--- config.mk ---
export PLATFORM = asap7
export DESIGN_NAME = econet_rx_deframer_flat
export DESIGN_NICKNAME = d
export VERILOG_FILES = /design/src/rtl/econet_rx_deframer_pkg.sv /design/src/rtl/econet_rx_deframer_if.sv /design/src/rtl/econet_rx_deframer_bit_destuff.sv /design/src/rtl/econet_rx_deframer.sv /design/src/flat_wrapper.sv
export SDC_FILE = /design/constraint.sdc
export NUM_CORES = 1
export LEC_CHECK = 0
export ABC_CLOCK_PERIOD_IN_PS = 340
export BUFFER_PORTS_ARGS = -buffer_cell BUFx2_ASAP7_75t_R
export CAP_MARGIN = 25
export CORE_ASPECT_RATIO = 0.5
export CORE_MARGIN = 1.2
export CORE_UTILIZATION = 40
export CORNER = TC
export DETAILED_ROUTE_END_ITERATION = 8
export SLEW_MARGIN = 30
export SYNTH_ARGS = -nofsm -noshare
export SYNTH_HDL_FRONTEND = slang
export SYNTH_SLANG_ARGS = --single-unit
--- constraint.sdc ---
# times in ps, capacitances in fF
create_clock -name econet_clk -period 340 [get_ports econet_clk]
set_input_delay 17 -clock econet_clk [delete_from_list [all_inputs] [get_ports econet_clk]]
set_output_delay 17 -clock econet_clk [all_outputs]
set_load 2 [all_outputs]
--- src/rtl/econet_rx_deframer_pkg.sv ---
// Shared definitions for the Econet receive deframer.
//   FCSINIT / FCSGOOD : CRC-16/CCITT preset and the residue left by a good frame
//   FCS_POLY          : reflected CCITT polynomial (LSB-first arithmetic)
//   FLAG              : HDLC flag byte; its run of ones sets the stuff/flag/abort thresholds
//   rx_state_e        : frame FSM states
//   fcs_next_byte     : folds one received byte into the running CRC
package econet_pkg;

  localparam logic [15:0] FCSINIT  = 16'hFFFF;
  localparam logic [15:0] FCSGOOD  = 16'hF0B8;
  localparam logic [15:0] FCS_POLY = 16'h8408;
  localparam logic [7:0]  FLAG     = 8'h7E;

  typedef enum logic [1:0] {
    HUNT = 2'd0,
    SYNC = 2'd1,
    DATA = 2'd2
  } rx_state_e;

  // Bytewise CRC update; the byte enters LSB first, matching the line order.
  function automatic logic [15:0] fcs_next_byte(input logic [15:0] crc,
                                                input logic [7:0]  data);
    logic [15:0] c;
    c = crc ^ {8'h00, data};
    for (int i = 0; i < 8; i++) begin
      c = c[0] ? ((c >> 1) ^ FCS_POLY) : (c >> 1);
    end
    return c;
  endfunction

endpackage

--- src/rtl/econet_rx_deframer_if.sv ---
// Line-side input and byte-stream output bundle of the Econet receive deframer.
//   bit_en, rxd : one qualified line bit per bit_en cycle
//   rx_data, rx_valid, rx_sof : delivered byte stream
//   rx_eof, rx_fcs_ok, rx_abort, rx_active : frame status
// master = the deframer, slave = the line source / frame buffer side.
interface econet_rx_deframer_if;

  logic       bit_en;
  logic       rxd;
  logic [7:0] rx_data;
  logic       rx_valid;
  logic       rx_sof;
  logic       rx_eof;
  logic       rx_fcs_ok;
  logic       rx_abort;
  logic       rx_active;

  modport master (
    input  bit_en, rxd,
    output rx_data, rx_valid, rx_sof, rx_eof, rx_fcs_ok, rx_abort, rx_active
  );

  modport slave (
    output bit_en, rxd,
    input  rx_data, rx_valid, rx_sof, rx_eof, rx_fcs_ok, rx_abort, rx_active
  );

endinterface

--- src/rtl/econet_rx_deframer_bit_destuff.sv ---
// Ones counter and line decoder for the Econet receiver.
//   econet_clk, reset : clock, asynchronous active-high reset
//   bit_en, rxd       : qualified line bit
//   bit_valid/bit_data: a bit for the byte assembler (stuffed zeros removed)
//   flag              : the zero that terminates a flag
//   abort             : the one that makes the run of ones reach seven
// Strobes are combinational from the current bit; the parent registers them.
module econet_bit_destuff
  import econet_pkg::*;
(
  input  logic econet_clk,
  input  logic reset,
  input  logic bit_en,
  input  logic rxd,
  output logic bit_valid,
  output logic bit_data,
  output logic flag,
  output logic abort
);

  localparam logic [2:0] FLAG_ONES  = 3'($countones(FLAG));
  localparam logic [2:0] STUFF_ONES = FLAG_ONES - 3'd1;
  localparam logic [2:0] ABORT_ONES = FLAG_ONES + 3'd1;

  logic [2:0] ones_q, ones_d;

  always_ff @(posedge econet_clk or posedge reset) begin
    if (reset) begin
      ones_q <= '0;
    end else begin
      ones_q <= ones_d;
    end
  end

  always_comb begin
    ones_d    = ones_q;
    bit_valid = 1'b0;
    bit_data  = rxd;
    flag      = 1'b0;
    abort     = 1'b0;
    if (bit_en) begin
      if (rxd) begin
        if (ones_q == FLAG_ONES) begin
          ones_d = ABORT_ONES;
          abort  = 1'b1;
        end else if (ones_q != ABORT_ONES) begin
          // The sixth one is passed on tentatively; a following zero
          // turns it into a flag, a following one into an abort.
          ones_d    = ones_q + 3'd1;
          bit_valid = 1'b1;
        end
        // Ones beyond an abort saturate silently (idle line).
      end else begin
        ones_d = '0;
        if (ones_q == FLAG_ONES) begin
          flag = 1'b1;
        end else if (ones_q != STUFF_ONES) begin
          bit_valid = 1'b1;
        end
      end
    end
  end

endmodule

--- src/rtl/econet_rx_deframer.sv ---
// Econet receive-side HDLC deframer.
//   econet_clk : single clock, rising edge
//   reset      : asynchronous active-high reset; discards any partial frame
//   rx         : line input (bit_en, rxd) and byte/status outputs
//                (rx_data, rx_valid, rx_sof, rx_eof, rx_fcs_ok, rx_abort, rx_active)
// Bytes are assembled LSB first and folded into CRC-16/CCITT; at the closing
// flag the residue, byte count and byte alignment decide rx_fcs_ok.
// Every output is registered one clock after the causing bit.
module econet_rx_deframer
  import econet_pkg::*;
#(
  parameter int MIN_BYTES = 4,
  parameter int MAX_BYTES = 2048
) (
  input  logic econet_clk,
  input  logic reset,
  econet_rx_deframer_if.master rx
);

  localparam int              CNT_W = $clog2(MAX_BYTES + 2);
  localparam logic [CNT_W-1:0] MIN_B = CNT_W'(MIN_BYTES);
  localparam logic [CNT_W-1:0] MAX_B = CNT_W'(MAX_BYTES);

  logic bit_valid, bit_data, flag, abort;

  econet_bit_destuff u_destuff (
    .econet_clk (econet_clk),
    .reset      (reset),
    .bit_en     (rx.bit_en),
    .rxd        (rx.rxd),
    .bit_valid  (bit_valid),
    .bit_data   (bit_data),
    .flag       (flag),
    .abort      (abort)
  );

  rx_state_e        state_q,    state_d;
  logic [7:0]       shreg_q,    shreg_d;
  logic [2:0]       bit_cnt_q,  bit_cnt_d;
  logic [CNT_W-1:0] byte_cnt_q, byte_cnt_d;
  logic [15:0]      crc_q,      crc_d;
  logic [7:0]       rx_data_q,  rx_data_d;
  logic             rx_valid_q, rx_valid_d;
  logic             rx_sof_q,   rx_sof_d;
  logic             rx_eof_q,   rx_eof_d;
  logic             rx_fcs_ok_q, rx_fcs_ok_d;
  logic             rx_abort_q, rx_abort_d;

  logic [7:0] byte_next;
  logic       frame_ok;
  logic       clear_frame;

  always_ff @(posedge econet_clk or posedge reset) begin
    if (reset) begin
      state_q     <= HUNT;
      shreg_q     <= '0;
      bit_cnt_q   <= '0;
      byte_cnt_q  <= '0;
      crc_q       <= FCSINIT;
      rx_data_q   <= '0;
      rx_valid_q  <= 1'b0;
      rx_sof_q    <= 1'b0;
      rx_eof_q    <= 1'b0;
      rx_fcs_ok_q <= 1'b0;
      rx_abort_q  <= 1'b0;
    end else begin
      state_q     <= state_d;
      shreg_q     <= shreg_d;
      bit_cnt_q   <= bit_cnt_d;
      byte_cnt_q  <= byte_cnt_d;
      crc_q       <= crc_d;
      rx_data_q   <= rx_data_d;
      rx_valid_q  <= rx_valid_d;
      rx_sof_q    <= rx_sof_d;
      rx_eof_q    <= rx_eof_d;
      rx_fcs_ok_q <= rx_fcs_ok_d;
      rx_abort_q  <= rx_abort_d;
    end
  end

  always_comb begin
    state_d     = state_q;
    shreg_d     = shreg_q;
    bit_cnt_d   = bit_cnt_q;
    byte_cnt_d  = byte_cnt_q;
    crc_d       = crc_q;
    rx_data_d   = rx_data_q;
    rx_valid_d  = 1'b0;
    rx_sof_d    = 1'b0;
    rx_eof_d    = 1'b0;
    rx_fcs_ok_d = 1'b0;
    rx_abort_d  = 1'b0;
    clear_frame = 1'b0;

    byte_next = {bit_data, shreg_q[7:1]};
    // An aligned frame has shifted exactly the flag's leading zero and six
    // ones past the last byte boundary when the flag completes.
    frame_ok  = (bit_cnt_q == 3'd7) && (crc_q == FCSGOOD) &&
                (byte_cnt_q >= MIN_B) && (byte_cnt_q <= MAX_B);

    unique case (state_q)
      HUNT: begin
        if (flag) begin
          state_d     = SYNC;
          clear_frame = 1'b1;
        end
      end

      SYNC: begin
        if (flag) begin
          clear_frame = 1'b1;
        end else if (abort) begin
          state_d     = HUNT;
          clear_frame = 1'b1;
        end else if (bit_valid) begin
          state_d   = DATA;
          shreg_d   = byte_next;
          bit_cnt_d = bit_cnt_q + 3'd1;
        end
      end

      DATA: begin
        if (flag) begin
          // With no byte assembled the bits since the last flag were just
          // another flag (idle fill), so it closes nothing.
          if (byte_cnt_q != '0) begin
            rx_eof_d    = 1'b1;
            rx_fcs_ok_d = frame_ok;
          end
          state_d     = SYNC;
          clear_frame = 1'b1;
        end else if (abort) begin
          // Likewise an idle line right after a flag is not a frame abort.
          rx_abort_d  = (byte_cnt_q != '0);
          state_d     = HUNT;
          clear_frame = 1'b1;
        end else if (bit_valid) begin
          shreg_d = byte_next;
          if (bit_cnt_q == 3'd7) begin
            bit_cnt_d  = '0;
            byte_cnt_d = byte_cnt_q + 1'b1;
            crc_d      = fcs_next_byte(crc_q, byte_next);
            if (byte_cnt_q == MAX_B) begin
              // Overrun: close the frame as bad and wait for a fresh flag.
              rx_eof_d    = 1'b1;
              state_d     = HUNT;
              clear_frame = 1'b1;
            end else begin
              rx_data_d  = byte_next;
              rx_valid_d = 1'b1;
              rx_sof_d   = (byte_cnt_q == '0);
            end
          end else begin
            bit_cnt_d = bit_cnt_q + 3'd1;
          end
        end
      end

      default: begin
        state_d     = HUNT;
        clear_frame = 1'b1;
      end
    endcase

    if (clear_frame) begin
      shreg_d    = '0;
      bit_cnt_d  = '0;
      byte_cnt_d = '0;
      crc_d      = FCSINIT;
    end
  end

  assign rx.rx_data   = rx_data_q;
  assign rx.rx_valid  = rx_valid_q;
  assign rx.rx_sof    = rx_sof_q;
  assign rx.rx_eof    = rx_eof_q;
  assign rx.rx_fcs_ok = rx_fcs_ok_q;
  assign rx.rx_abort  = rx_abort_q;
  assign rx.rx_active = (state_q == DATA);

endmodule
--- src/flat_wrapper.sv ---
// flat-port wrapper written by rule: the top's interface ports become plain ports
module econet_rx_deframer_flat import econet_pkg::*;
#(
  parameter int MIN_BYTES = 4,
  parameter int MAX_BYTES = 2048
)
  (econet_clk, reset, rx_bit_en, rx_rxd, rx_rx_data, rx_rx_valid, rx_rx_sof, rx_rx_eof, rx_rx_fcs_ok, rx_rx_abort, rx_rx_active);
  econet_rx_deframer_if rx_i ();
  input  logic econet_clk;
  input  logic reset;
  input wire logic [$bits(rx_i.bit_en)-1:0] rx_bit_en;
  input wire logic [$bits(rx_i.rxd)-1:0] rx_rxd;
  output wire logic [$bits(rx_i.rx_data)-1:0] rx_rx_data;
  output wire logic [$bits(rx_i.rx_valid)-1:0] rx_rx_valid;
  output wire logic [$bits(rx_i.rx_sof)-1:0] rx_rx_sof;
  output wire logic [$bits(rx_i.rx_eof)-1:0] rx_rx_eof;
  output wire logic [$bits(rx_i.rx_fcs_ok)-1:0] rx_rx_fcs_ok;
  output wire logic [$bits(rx_i.rx_abort)-1:0] rx_rx_abort;
  output wire logic [$bits(rx_i.rx_active)-1:0] rx_rx_active;
  assign rx_i.bit_en = rx_bit_en;
  assign rx_i.rxd = rx_rxd;
  assign rx_rx_data = rx_i.rx_data;
  assign rx_rx_valid = rx_i.rx_valid;
  assign rx_rx_sof = rx_i.rx_sof;
  assign rx_rx_eof = rx_i.rx_eof;
  assign rx_rx_fcs_ok = rx_i.rx_fcs_ok;
  assign rx_rx_abort = rx_i.rx_abort;
  assign rx_rx_active = rx_i.rx_active;
  econet_rx_deframer #(.MIN_BYTES(MIN_BYTES), .MAX_BYTES(MAX_BYTES)) u_core (.econet_clk(econet_clk), .reset(reset), .rx(rx_i));
endmodule
# Yosys cells after proc, flatten, opt, wreduce, memory -nomap -nowiden
# Cells that the tools add are included.
# totals
out_inout_bits,14
in_bits,4
reg_bits,57
# op_classes
bitwise_logic,12
eq_ne,23
mux,89
add_sub_neg,3
reduce_logical,18
n_lt_le_gt_ge,2
# ops
operator,n
16-bit 2-to-1 mux,14
12-bit 2-to-1 mux,6
1-bit 2-to-1 mux,41
8-bit 2-to-1 mux,5
3-bit 2-to-1 mux,11
2-bit NOT with 3-bit output,8
2-bit 2-to-1 mux,9
3-bit inequality test (second input constant),6
16-bit == test (second input constant),1
16-bit by 8-bit bitwise XOR with 16-bit output,1
12-bit by 1-bit adder with 12-bit output (second input constant),1
12-bit == test (second input constant),1
12-bit by 3-bit greater-or-equal comparator with 1-bit output (second input constant),1
12-bit less-or-equal comparator (second input constant),1
12-bit logical NOT,1
3-bit by 1-bit inequality test with 1-bit output (second input constant),4
4-bit by 1-bit inequality test with 1-bit output (second input constant),3
6-bit AND reduction,2
12-bit nonzero test,1
2-bit nonzero test,4
7-bit AND reduction,1
3-bit by 1-bit adder with 3-bit output (second input constant),2
3-bit == test (second input constant),2
2-bit inequality test (second input constant),3
other kinds (14),18

# Logic depth before layout (Yosys ltp)
# Gate-level depths: netlist of the first run.
# logic_depth
depth_word,23
ltp_mapped,8
mapped_depth_nobuf,6

# By module
# A second synthesis of the first run with hierarchy kept.
# hier_totals
hier_cells,298
area_unflattened_um2,46.394
# modules_own_cells
mod,area_each_um2,seq_area_each_um2,cells_per_inst,instances
econet_rx_deframer,43.419,20.091,275,1
econet_bit_destuff,2.974,1.137,23,1

# Worst setup path before layout of the first run
# Ideal clock, no wire load.
# synth_path
path_kind,flip-flop to flip-flop
from,reg u_core.byte_cnt_q[0]
to,"reg u_core.rx_data_q[0], in the netlist u_core.rx.rx_data[0]"
stages_incl_launch_ff,8
required_ps,321.2
path_buffers,1
arrival_ps,291.4
setup_slack_ps,29.8
cell_sequence,DFFASRHQNx1 AND2x2 AND5x1 AND5x2 NOR3x2 BUFx3 NAND2x1 OA21x2
# synth_via
elab_chain_len,3
# synth_rtl
item,line_no,source
"start, declared",econet_rx_deframer.sv:40,"logic [CNT_W-1:0] byte_cnt_q, byte_cnt_d;"
"start signal, assigned",econet_rx_deframer.sv:70,byte_cnt_q <= byte_cnt_d;
12-bit == test,econet_rx_deframer.sv:143,if (byte_cnt_q == MAX_B) begin
1-bit NOT (no source line),n/a,
6-bit AND reduction (no source line),n/a,
"end signal, assigned",econet_rx_deframer.sv:72,rx_data_q <= rx_data_d;
"end, declared",econet_rx_deframer.sv:42,"logic [7:0] rx_data_q, rx_data_d;"
# No other way between the ends.
# A chain may end at the register's enable or synchronous reset.

# Final worst setup path of the first run
# layout_path
from,reg u_core.u_destuff.ones_q[1]
to,"reg u_core.rx_data_q[1], in the netlist u_core.rx.rx_data[1]"
# layout_via
elab_chain_len,6
elab_cells_between_ends,17
cone_classes,eq/ne (3); mux (11); bitwise (2); reduce/logical (1)
# layout_rtl
item,line_no,source
"start, declared",econet_rx_deframer_bit_destuff.sv:25,"logic [2:0] ones_q, ones_d;"
"start signal, assigned",econet_rx_deframer_bit_destuff.sv:31,ones_q <= ones_d;
3-bit inequality test (tied with other cells),econet_rx_deframer_bit_destuff.sv:57,end else if (ones_q != STUFF_ONES) begin
"1-bit 2-to-1 mux, on equally long branches",n/a,
"1-bit 2-to-1 mux, on equally long branches","econet_rx_deframer_bit_destuff.sv:55, econet_rx_deframer_bit_destuff.sv:42, econet_rx_deframer_bit_destuff.sv:43",
"1-bit 2-to-1 mux, on equally long branches","econet_rx_deframer_bit_destuff.sv:42, econet_rx_deframer_bit_destuff.sv:41",
1-bit 2-to-1 mux or 1-bit NOT (tied branches),n/a,
6-bit AND reduction (no source line) *,n/a,
# Mark *: on every way between the ends. The rest lies on a longest branch, timed or not.

==> flow_metrics.tcl, run 1 <==
set metrics [dict create \
    outcome "finished, final reports clean" \
    final_hold_fails 0 \
    grt_max_degree 38 \
    via_count 2817 \
    synth_area_um2 44.3 \
    clk_pin_slew_worst_paths_ps 31 \
    clockBufferDepth 2 \
    critical-path-top-cell-by-count "OA21x2_ASAP7_75t_R" \
    wl_m3_um 382 \
    skew_ps 4.18 \
    drt-m2-wl_um 329 \
    detailroute.wirelength.m4_um 39 \
    rows 26 \
    rsz_0062_raised_after_global_routing "no" \
    detail_route.wl_per_cell_um 1.85 \
    timing.final.crit_share_pct 95.4 \
    seq_area_frac_synth_pct 48.0 \
    holdPathStages 4 \
    path_buf_inv 1 \
    core_um2 104 \
    path_type_of_the_worst_min_delay_path "primary input to register" \
    netlist_instances 278 \
    numClockSinks 56 \
    design_power_total_mw 1.01 \
    first_global_vias 2538 \
    rr_startpoint "u_core.u_destuff.ones_q[1]" \
    fp.dieW_um 17.3 \
    route.antenna.remaining_nets 0 \
    worst_slew_margin_rel_pct 41.7 \
    worstReg2RegEnd "u_core.rx.rx_data[1]" \
    insertedDiodeCount 0 \
    cp-end-kind "register" \
    root_buffer_cell "BUFx4_ASAP7_75t_R" \
    power_leakage_nw 32.8 \
    tns_ps 0 \
    timing.final.setup_violations 0 \
    whs_endpoint "u_core.u_destuff.ones_q[1]" \
    timing.max_cap.violations 0 \
    cp.arrival_ps 370 \
    starting_utilization_of_the_core_area_pct 42.6 \
    routabilityCongestion 0.529 \
    start_kind "register" \
    grt_overflow 0 \
    wire_length_of_the_first_global_routing_pass_um 1250 \
    worst-path-max-fanout 16 \
    worst-r2r-setup-slack_ps 16 \
    firstDrtPassIters 3 \
    flow.area_growth_from_synthesis_pct 14.4 \
    numPortBuffers 17 \
    synth-seq-cells 56 \
    tightest_slew_ps 186 \
    maximum_level_of_the_cts_h_tree 2 \
    detailed_place_hpwl_um 556 \
    post_drt_via_cell_ratio 6.76 \
    final_core_utilization_pct 48.8 \
    critical_path_depth 7 \
    filler_cell_count 524 \
    die_outline_height_um 9.84 \
    synthDistinctLibCells 32 \
    power_density_nw_per_um2 19900 \
    synth_area_per_cell_um2 0.159 \
    route.final.wire_length_um 770 \
    ir_worst_vdd_v 0.00541 \
    fmax_mhz 3080 \
    tritoncts "done" \
    timing.reg2reg.worst_path_depth 7 \
    critPathTopFamily "compound AO/OA/AOI/OAI gates" \
    slew_violations 0 \
    worst_ep_required_time_ps 385 \
    remaining_drc_errors 0 \
    yosys_warnings 1 \
    globalRouteTotalUtil_pct 5.59 \
    drt-initial-drc-count 57 \
    cp_max_stage_cell "DFFASRHQNx1_ASAP7_75t_R" \
    post-route-min-period_ps 324 \
    tritoncts.num_buffers 5 \
    ioPinCount 18 \
    cell_by_cell_listing_of_the_critical_path "OA21x2, OA31x2, AOI22x1, NOR3x2, BUFx3, NAND2x1, OA21x2" \
    die_area_um2 170 \
    nets 368 \
    critPathKind "register to register" \
    final_layout_size_suffix_gt1_share_pct 30.4 \
    clk_latency_ps 60 \
    cp_slowest_stage_delay_ps 84 \
    worstHoldStart "rx_bit_en" \
]
-- synthesized netlist by cell type --
cell type                number  area share (%)
INVx1_ASAP7_75t_R            37             3.7
NAND2x1_ASAP7_75t_R          14             2.8
OR3x1_ASAP7_75t_R             6             1.2
AND3x1_ASAP7_75t_R           20             4.0
AOI21x1_ASAP7_75t_R           2            0.53
NOR2x2_ASAP7_75t_R            1            0.33
XNOR2x2_ASAP7_75t_R          23             8.3
AO21x1_ASAP7_75t_R           17             3.4
OR5x1_ASAP7_75t_R             1            0.26
AOI22x1_ASAP7_75t_R          19             6.3
TIEHIx1_ASAP7_75t_R           1           0.099
XOR2x2_ASAP7_75t_R            5             1.8
AO21x2_ASAP7_75t_R            1            0.23
AND2x2_ASAP7_75t_R           11             2.2
OR4x1_ASAP7_75t_R             5             1.2
OA31x2_ASAP7_75t_R            1            0.49
OA21x2_ASAP7_75t_R           12             2.8
AND5x2_ASAP7_75t_R            1            0.66
BUFx3_ASAP7_75t_R             6             1.2
NOR3x2_ASAP7_75t_R            1            0.66
BUFx6f_ASAP7_75t_R            4             1.3
OAI21x1_ASAP7_75t_R           8             2.1
AND3x2_ASAP7_75t_R            1            0.23
AND4x1_ASAP7_75t_R            4            0.92
NOR3x1_ASAP7_75t_R            3             1.1
AO31x2_ASAP7_75t_R            2             1.1
NOR2x1_ASAP7_75t_R            4            0.79
AND5x1_ASAP7_75t_R            3            0.79
BUFx2_ASAP7_75t_R             3            0.49
OR2x2_ASAP7_75t_R             3            0.59
DFFASRHQNx1_ASAP7_75t_R      56              48
OA211x2_ASAP7_75t_R           3            0.79
-- cell usage in the layout, fill, tap and decap left out, types with 4 or more instances in the layout --
| cell type | synthesis | layout |
|---|---|---|
| BUFx2_ASAP7_75t_R | 3 | 22 |
| XOR2x2_ASAP7_75t_R | 5 | 5 |
| OAI21x1_ASAP7_75t_R | 8 | 8 |
| DFFASRHQNx1_ASAP7_75t_R | 56 | 56 |
| AO21x1_ASAP7_75t_R | 17 | 17 |
| INVx1_ASAP7_75t_R | 37 | 36 |
| BUFx4_ASAP7_75t_R | 0 | 5 |
| OA21x2_ASAP7_75t_R | 12 | 12 |
| TIEHIx1_ASAP7_75t_R | 1 | 56 |
| NOR2x1_ASAP7_75t_R | 4 | 4 |
| XNOR2x2_ASAP7_75t_R | 23 | 23 |
| OR3x1_ASAP7_75t_R | 6 | 6 |
| NAND2x1_ASAP7_75t_R | 14 | 14 |
| OR4x1_ASAP7_75t_R | 5 | 5 |
| BUFx3_ASAP7_75t_R | 6 | 15 |
| AND4x1_ASAP7_75t_R | 4 | 4 |
| AND3x1_ASAP7_75t_R | 20 | 20 |
| AOI22x1_ASAP7_75t_R | 19 | 19 |
| AND2x2_ASAP7_75t_R | 11 | 11 |
-- cell type report --
type	count	area (µm²)	area share, %
Sequential cell	56	21.2	41.9
Multi-Input combinational cell	171	20.0	39.6
Timing Repair Buffer	37	2.99	5.90
Tie cell	56	2.45	4.84
Inverter	37	1.63	3.22
Tap cell	52	1.52	2.99
Clock buffer	6	0.583	1.15
Clock inverter	2	0.190	0.374
-- per-layer routing --
layer / part of all wire [%] / vias up / GRT usage [%]
M7: 0 / - / 0
M6: 0 / 0 / 0
M5: 2.5 / 0 / 1.31
M4: 5.1 / 21 / 1.53
M3: 50 / 105 / 11.0
M2: 43 / 1640 / 13.3
M1: - / 1051 / -
-- logic make-up (layout without fill, tap and decap cells) --
family,count (synthesis),after routing,share of synthesized area (%)
simple gates,78,78,17.6
compound gates,65,65,17.6
other cells,1,56,0.0988
xor+xnor,28,28,10.1
flops,56,56,48.0
buf+inv,50,82,6.65
-- power by group --
| group | switching [mW] | internal [mW] | total (mW) |
|---|---|---|---|
| clock network | 0.0654 | 0.0332 | 0.0987 |
| registers | 0.0821 | 0.295 | 0.377 |
| logic | 0.237 | 0.294 | 0.531 |
| total | 0.385 | 0.622 | 1.01 |
-- worst register-to-register path, stage by stage (launching register included) --
cell,delay (ps)
DFFASRHQNx1_ASAP7_75t_R,84
OA21x2_ASAP7_75t_R,32
OA31x2_ASAP7_75t_R,35
AOI22x1_ASAP7_75t_R,47
NOR3x2_ASAP7_75t_R,28
BUFx3_ASAP7_75t_R,37
NAND2x1_ASAP7_75t_R,23
OA21x2_ASAP7_75t_R,24
-- sequential cells by signal, indices dropped and copies added, names as in the netlist, 2 cells and up --
| register | flops |
|---|---|
| u_core.u_destuff.ones_q | 3 |
| u_core.state_q | 2 |
| u_core.rx.rx_data | 8 |
| u_core.shreg_q | 7 |
| u_core.byte_cnt_q | 12 |
| u_core.crc_q | 16 |
| u_core.bit_cnt_q | 3 |
-- repair_timing --
item	4_1_cts	5_1_grt
setup endpoints to repair	9	13
setup buffers	1	4
hold buffers	4	0
gates resized for setup	0	0
endpoints found under the hold margin	24	0
pin swaps	0	1
gates cloned	0	0
-- worst max path at each step --
stage	start	end	slack [ps]
final	u_core.u_destuff.ones_q[1]	u_core.rx.rx_data[1]	16
after global routing	u_core.u_destuff.ones_q[1]	u_core.rx.rx_data[1]	4
after CTS	u_core.u_destuff.ones_q[2]	u_core.rx.rx_data[1]	4
after detailed placement	u_core.u_destuff.ones_q[1]	u_core.byte_cnt_q[1]	0.5
after global placement	u_core.u_destuff.ones_q[1]	u_core.byte_cnt_q[1]	8
after floorplan	u_core.byte_cnt_q[0]	u_core.rx.rx_data[0]	30
-- stage by stage --
stage	hold slack [ps]	instances	setup WS [ps]	cell area (µm²)
floorplan	29.7	333	29.8	46.7
global placement	41.8	400	8.17	49.1
detailed placement	42.3	400	0.526	49.1
CTS	3.58	413	3.56	50.3
global route	4.26	417	3.89	50.6
finish	4.71	417	15.6	50.6
Power figures use the tool's default switching activity.
==> run 2, diff against run 1 <==
--- a/config.mk
+++ b/config.mk
@@ -5,7 +5,7 @@
 export SDC_FILE = /design/constraint.sdc
 export NUM_CORES = 1
 export LEC_CHECK = 0
-export ABC_CLOCK_PERIOD_IN_PS = 340
+export ABC_CLOCK_PERIOD_IN_PS = 270
 export BUFFER_PORTS_ARGS = -buffer_cell BUFx2_ASAP7_75t_R
 export CAP_MARGIN = 25
 export CORE_ASPECT_RATIO = 0.5
==> constraint.sdc (replaced) <==
# times in ps, capacitances in fF
create_clock -name econet_clk -period 270 [get_ports econet_clk]
set_input_delay 13.5 -clock econet_clk [delete_from_list [all_inputs] [get_ports econet_clk]]
set_output_delay 13.5 -clock econet_clk [all_outputs]
set_load 2 [all_outputs]
==> flow_metrics.tcl, run 2 (synthesized netlist as in run 1, its figures left out) <==
set metrics [dict create \
    outcome "finished, violations left" \
    failed_checks "negative setup slack" \
    starting_utilization_of_the_core_area_pct 42.6 \
    flow.area_growth_from_synthesis_pct 24.4 \
    die_outline_height_um 9.84 \
    via_count 2961 \
    rr_startpoint "u_core.u_destuff.ones_q[1]" \
    m2_usage_pct 13.9 \
    root_buffer_cell "BUFx4_ASAP7_75t_R" \
    largest_register "u_core.crc_q" \
    detailed_place_hpwl_um 596 \
    rsz_0062_raised_after_global_routing "yes" \
    remaining_drc_errors 0 \
    nets 405 \
    tritoncts.num_buffers 5 \
    place_ws_ps -31.0 \
    cp-end-kind "register" \
    numPortBuffers 17 \
    maximum_level_of_the_cts_h_tree 2 \
    die_area_um2 170 \
    route.antenna.remaining_nets 0 \
    rows 26 \
    worst_slew_margin_rel_pct 72.7 \
    wire_length_of_the_first_global_routing_pass_um 1310 \
    timing.max_cap.violations 0 \
    p_int_mw 0.847 \
    final_core_utilization_pct 53.0 \
    drt-initial-drc-count 105 \
    tightest_slew_ps 87.3 \
    fin_hold_ws_ps 7.38 \
    pwr-share-seq_pct 34.4 \
    clockBufferDepth 2 \
    mostFrequentLayoutCells "56 x DFFASRHQNx1_ASAP7_75t_R, 56 x TIEHIx1_ASAP7_75t_R, 38 x BUFx3_ASAP7_75t_R" \
    slew_violations 0 \
    core_um2 104 \
    insertedDiodeCount 0 \
    tns_ps -1266 \
    skew_ps 5.56 \
    numClockSinks 56 \
    post-route-min-period_ps 305 \
    tritoncts "done" \
    ir_worst_vdd_v 0.00646 \
    final_hold_fails 0 \
    worst_ep_required_time_ps 315 \
    post-route-cell-area_um2 55.1 \
    path_type_of_the_worst_min_delay_path "primary input to async pin" \
    clk_latency_ps 62 \
    power_leakage_nw 40.8 \
    fp.dieW_um 17.3 \
    critPathKind "register to register" \
    flip_flop_count_of_the_largest_register_after_layout 16 \
    grtUsagem3_pct 11.6 \
    grt_util_m4_pct 1.53 \
    power_density_nw_per_um2 24400 \
    clk_pin_slew_worst_paths_ps 32 \
    worstReg2RegEnd "u_core.shreg_q[3]" \
    timing.final.setup_violations 46 \
    route.final.wire_length_um 796 \
    timing.final.crit_share_pct 113 \
    fmax_mhz 3280 \
    ioPinCount 18 \
    grt_max_degree 46 \
    critPathLaunch "u_core.u_destuff.ones_q[1]" \
    post_drt_via_cell_ratio 6.52 \
    comb_power_share_pct 55.3 \
    routabilityCongestion 0.571 \
    grt_overflow 0 \
    clock_power_share_pct 10.3 \
    start_kind "register" \
    globalRouteTotalUtil_pct 5.83 \
    cp.arrival_ps 350 \
    first_global_vias 2816 \
    total_switching_power_mw 0.497 \
    worst-r2r-setup-slack_ps -35 \
    setup_slack_ps -34.6 \
    final_layout_size_suffix_gt1_share_pct 37.8 \
    busiest_layer "M2" \
    firstDrtPassIters 3 \
    worst-path-max-fanout 10 \
    p_sw_share_pct 37.0 \
    placedInstanceArea_um2 52.5 \
    detail_route.wl_per_cell_um 1.75 \
    timing.reg2reg.worst_path_depth 8 \
]
run 2: changes by cell type in the layout (fill, tap and decap cells not counted), sizes merged:
| cell | delta |
|---|---|
| INV | -1 |
| CKINVDC | +1 |
| BUF | +37 |
run 2: power by group through the flow:
stage          clock [mW]  sequential (mW)  combinational [mW]
6_report            0.139            0.462               0.743
3_3_place_gp            0            0.468               0.726
4_1_cts             0.141            0.462               0.742
3_5_place_dp            0            0.469               0.732
5_1_grt             0.148            0.470               0.778
2_1_floorplan           0            0.471               0.583
run 2: critical path, cell delays in order (launching register included):
cell	delay, ps
DFFASRHQNx1_ASAP7_75t_R	84
OA21x2_ASAP7_75t_R	32
OR3x1_ASAP7_75t_R	31
AND5x2_ASAP7_75t_R	29
BUFx6f_ASAP7_75t_R	19
OAI21x1_ASAP7_75t_R	22
BUFx6f_ASAP7_75t_R	27
AND3x1_ASAP7_75t_R	26
AO21x1_ASAP7_75t_R	16
run 2: layout make-up:
| class | instances | area (µm²) |
|---|---|---|
| inverter | 37 | 1.63 |
| sequential | 56 | 21.2 |
| multi-input combinational | 171 | 20.2 |
| tap | 52 | 1.52 |
| timing repair buffer | 74 | 6.90 |
| clock inverter | 2 | 0.408 |
| tie | 56 | 2.45 |
| clock buffer | 6 | 0.714 |
| fill | 512 | 48.8 |
run 2: what timing repair did:
item	CTS	global route
endpoints found under the setup margin	45	47
pin swaps	11	8
endpoints found under the hold margin	14	0
setup buffers	4	1
cloned	1	1
hold buffers	6	0
resized for setup	6	7
run 2: how the worst max path moves through the flow:
stage,endpoint,slack [ps],cells after the start
2_1_floorplan,u_core.rx.rx_data[0],-30,7
3_5_place_dp,u_core.shreg_q[5],-31,8
5_1_grt,u_core.rx.rx_data[1],-43,7
6_report,u_core.shreg_q[3],-35,8
3_3_place_gp,u_core.shreg_q[7],-26,8
4_1_cts,u_core.shreg_q[5],-32,8
run 2: per-stage QoR:
| stage | cells | total power, mW |
|---|---|---|
| after floorplan | 333 | 1.05 |
| after global placement | 434 | 1.19 |
| after detailed placement | 434 | 1.20 |
| after CTS | 453 | 1.34 |
| after global routing | 454 | 1.40 |
| final | 454 | 1.34 |
run 2: routing by layer:
metal | routed length, µm | vias to the layer above
M7 | 0 | -
M5 | 15 | 0
M2 | 340 | 1700
M4 | 52 | 19
M1 | - | 1125
M6 | 0 | 0
M3 | 387 | 117
==> run 3, diff against run 2 <==
--- a/config.mk
+++ b/config.mk
@@ -13,6 +13,7 @@
 export CORE_UTILIZATION = 40
 export CORNER = TC
 export DETAILED_ROUTE_END_ITERATION = 8
+export GPL_TIMING_DRIVEN = 0
 export SLEW_MARGIN = 30
 export SYNTH_ARGS = -nofsm -noshare
 export SYNTH_HDL_FRONTEND = slang
==> flow_metrics.tcl, run 3 (synthesized netlist as in run 1, its figures left out) <==
set metrics [dict create \
    route.antenna.remaining_nets 0 \
    post_drt_via_cell_ratio 6.72 \
    globalRouteTotalUtil_pct 6.10 \
    design_power_total_mw 1.34 \
    grt_max_degree 25 \
    regArea_um2 21.2 \
    setup_slack_ps -37.0 \
    routabilityCongestion 0.550 \
    insertedDiodeCount 0 \
    worst_ep_required_time_ps 315 \
    finalNonFillerCells 457 \
    dpl.cell_count 402 \
    place_ws_ps -59.0 \
    worst-path-max-fanout 7 \
    slew_violations 0 \
    start_kind "register" \
    detail_route.wl_per_cell_um 1.82 \
    cell_by_cell_listing_of_the_critical_path "BUFx6f, OA21x2, OA31x2, AOI22x1, NOR3x2, BUFx6f, NAND2x1, OA21x2" \
    numClockSinks 56 \
    die_outline_height_um 9.84 \
    timing.final.crit_share_pct 114 \
    fmax_mhz 3260 \
    final_core_utilization_pct 53.6 \
    route.final.wire_length_um 834 \
    rows 26 \
    first_global_vias 2744 \
    worst-r2r-setup-slack_ps -37 \
    tns_ps -1197 \
    numPortBuffers 15 \
    tightest_slew_ps 62.0 \
    starting_utilization_of_the_core_area_pct 42.6 \
    flow.area_growth_from_synthesis_pct 25.8 \
    worst_slew_margin_rel_pct 80.6 \
    cp_slowest_stage_delay_ps 64 \
    clk_latency_ps 61 \
    cp-end-kind "register" \
    mostFrequentLayoutCells "56 x DFFASRHQNx1_ASAP7_75t_R, 56 x TIEHIx1_ASAP7_75t_R, 35 x INVx1_ASAP7_75t_R, 35 x BUFx3_ASAP7_75t_R, 27 x BUFx2_ASAP7_75t_R" \
    nets 408 \
    skew_ps 4.14 \
    flip_flop_count_of_the_largest_register_after_layout 16 \
    post-route-min-period_ps 307 \
    drt-initial-drc-count 63 \
    final_hold_fails 0 \
    remaining_drc_errors 0 \
    via_count 3070 \
    rr_startpoint "u_core.u_destuff.ones_q[0]" \
    filler_cell_count 522 \
    cp.arrival_ps 352 \
    worstReg2RegEnd "u_core.rx.rx_data[1]" \
    firstDrtPassIters 2 \
    failed_checks "negative setup slack" \
    largest_register "u_core.crc_q" \
    wire_length_of_the_first_global_routing_pass_um 1360 \
    clk_pin_slew_worst_paths_ps 30 \
    timing.max_cap.violations 0 \
    rsz_0062_raised_after_global_routing "yes" \
    detailed_place_hpwl_um 557 \
    ioPinCount 18 \
    timing.final.setup_violations 46 \
    critPathTopFamily "compound AO/OA/AOI/OAI gates" \
    ir_worst_vdd_v 0.00681 \
    cp_max_stage_cell "DFFASRHQNx1_ASAP7_75t_R" \
    tritoncts "done" \
    timing.reg2reg.worst_path_depth 8 \
    fp.dieW_um 17.3 \
    final_layout_size_suffix_gt1_share_pct 38.5 \
    root_buffer_cell "BUFx4_ASAP7_75t_R" \
    grt_overflow 0 \
    clockBufferDepth 2 \
    power_leakage_nw 42.4 \
    multiInputGateArea_um2 20.3 \
    die_area_um2 170 \
    outcome "finished, violations left" \
    holdPathStages 4 \
    whs_endpoint "u_core.rx.rx_eof" \
    path_type_of_the_worst_min_delay_path "primary input to register" \
    power_density_nw_per_um2 24100 \
    critPathKind "register to register" \
    worstHoldStart "rx_rxd" \
    core_um2 104 \
    tritoncts.num_buffers 5 \
    maximum_level_of_the_cts_h_tree 2 \
    path_buf_inv 2 \
]
-- run 3: cell types whose count changed in the layout (fill, tap and decap cells not counted), moves of 2 or more --
cell	before	now
AND2x2_ASAP7_75t_R	11	9
BUFx2_ASAP7_75t_R	23	27
AND2x4_ASAP7_75t_R	0	2
BUFx12f_ASAP7_75t_R	0	2
BUFx3_ASAP7_75t_R	38	35
-- run 3: per-layer routing --
layer,up-vias,track usage (%),wire length [µm]
M1,1131,-,-
M4,16,1.55,48
M6,0,0,0
M2,1797,14.8,364
M5,2,1.19,11
M3,124,12.1,410
M7,-,0,0
-- run 3: repair_timing --
| item | 4_1_cts | 5_1_grt |
|---|---|---|
| resized for setup | 7 | 14 |
| hold buffers | 10 | 0 |
| cloned | 1 | 2 |
| hold endpoints to repair | 57 | 0 |
| setup buffers | 24 | 10 |
| pin swaps | 15 | 6 |
| endpoints found under the setup margin | 48 | 49 |
-- run 3: through the flow --
stage / cell area (µm²) / hold WS, ps
floorplan: 46.8 / 26.4
global placement: 49.4 / 28.3
detailed placement: 50.0 / 28.7
CTS: 54.1 / 3.09
global route: 55.7 / 4.13
finish: 55.7 / 4.59
-- run 3: how the worst max path moves through the flow --
| stage | start | endpoint | slack (ps) | cells past startpoint |
|---|---|---|---|---|
| 2_1_floorplan | u_core.u_destuff.ones_q[2] | u_core.rx.rx_data[0] | -30 | 7 |
| 3_3_place_gp | reset | u_core.crc_q[5] | -59 | 2 |
| 3_5_place_dp | u_core.u_destuff.ones_q[2] | u_core.rx.rx_data[1] | -59 | 7 |
| 4_1_cts | u_core.u_destuff.ones_q[0] | u_core.rx.rx_data[1] | -36 | 8 |
| 5_1_grt | u_core.u_destuff.ones_q[0] | u_core.rx.rx_data[2] | -45 | 8 |
| 6_report | u_core.u_destuff.ones_q[0] | u_core.rx.rx_data[1] | -37 | 8 |
-- run 3: power breakdown --
group	total [mW]	internal (mW)	leakage, nW	switching [mW]
Combinational	0.750	0.425	31.8	0.325
Clock	0.131	0.0517	1.01	0.0794
Sequential	0.462	0.372	9.59	0.0904
Total	1.34	0.848	42.4	0.495
-- run 3: layout make-up --
| class | count | share of cell area [%] |
|---|---|---|
| multi-input combinational | 171 | 36.5 |
| inverter | 37 | 2.99 |
| clock buffer | 7 | 1.36 |
| tap | 52 | 2.72 |
| tie | 56 | 4.40 |
| buffer | 13 | 3.33 |
| clock inverter | 1 | 0.157 |
| timing repair buffer | 64 | 10.4 |
| sequential | 56 | 38.1 |
-- run 3: worst register-to-register path: cells and delay by family, from the launching register on --
kind            cells  stage delay (ps)
compound gates      4              113
flops               1               64
simple gates        2               58
buf+inv             2               57
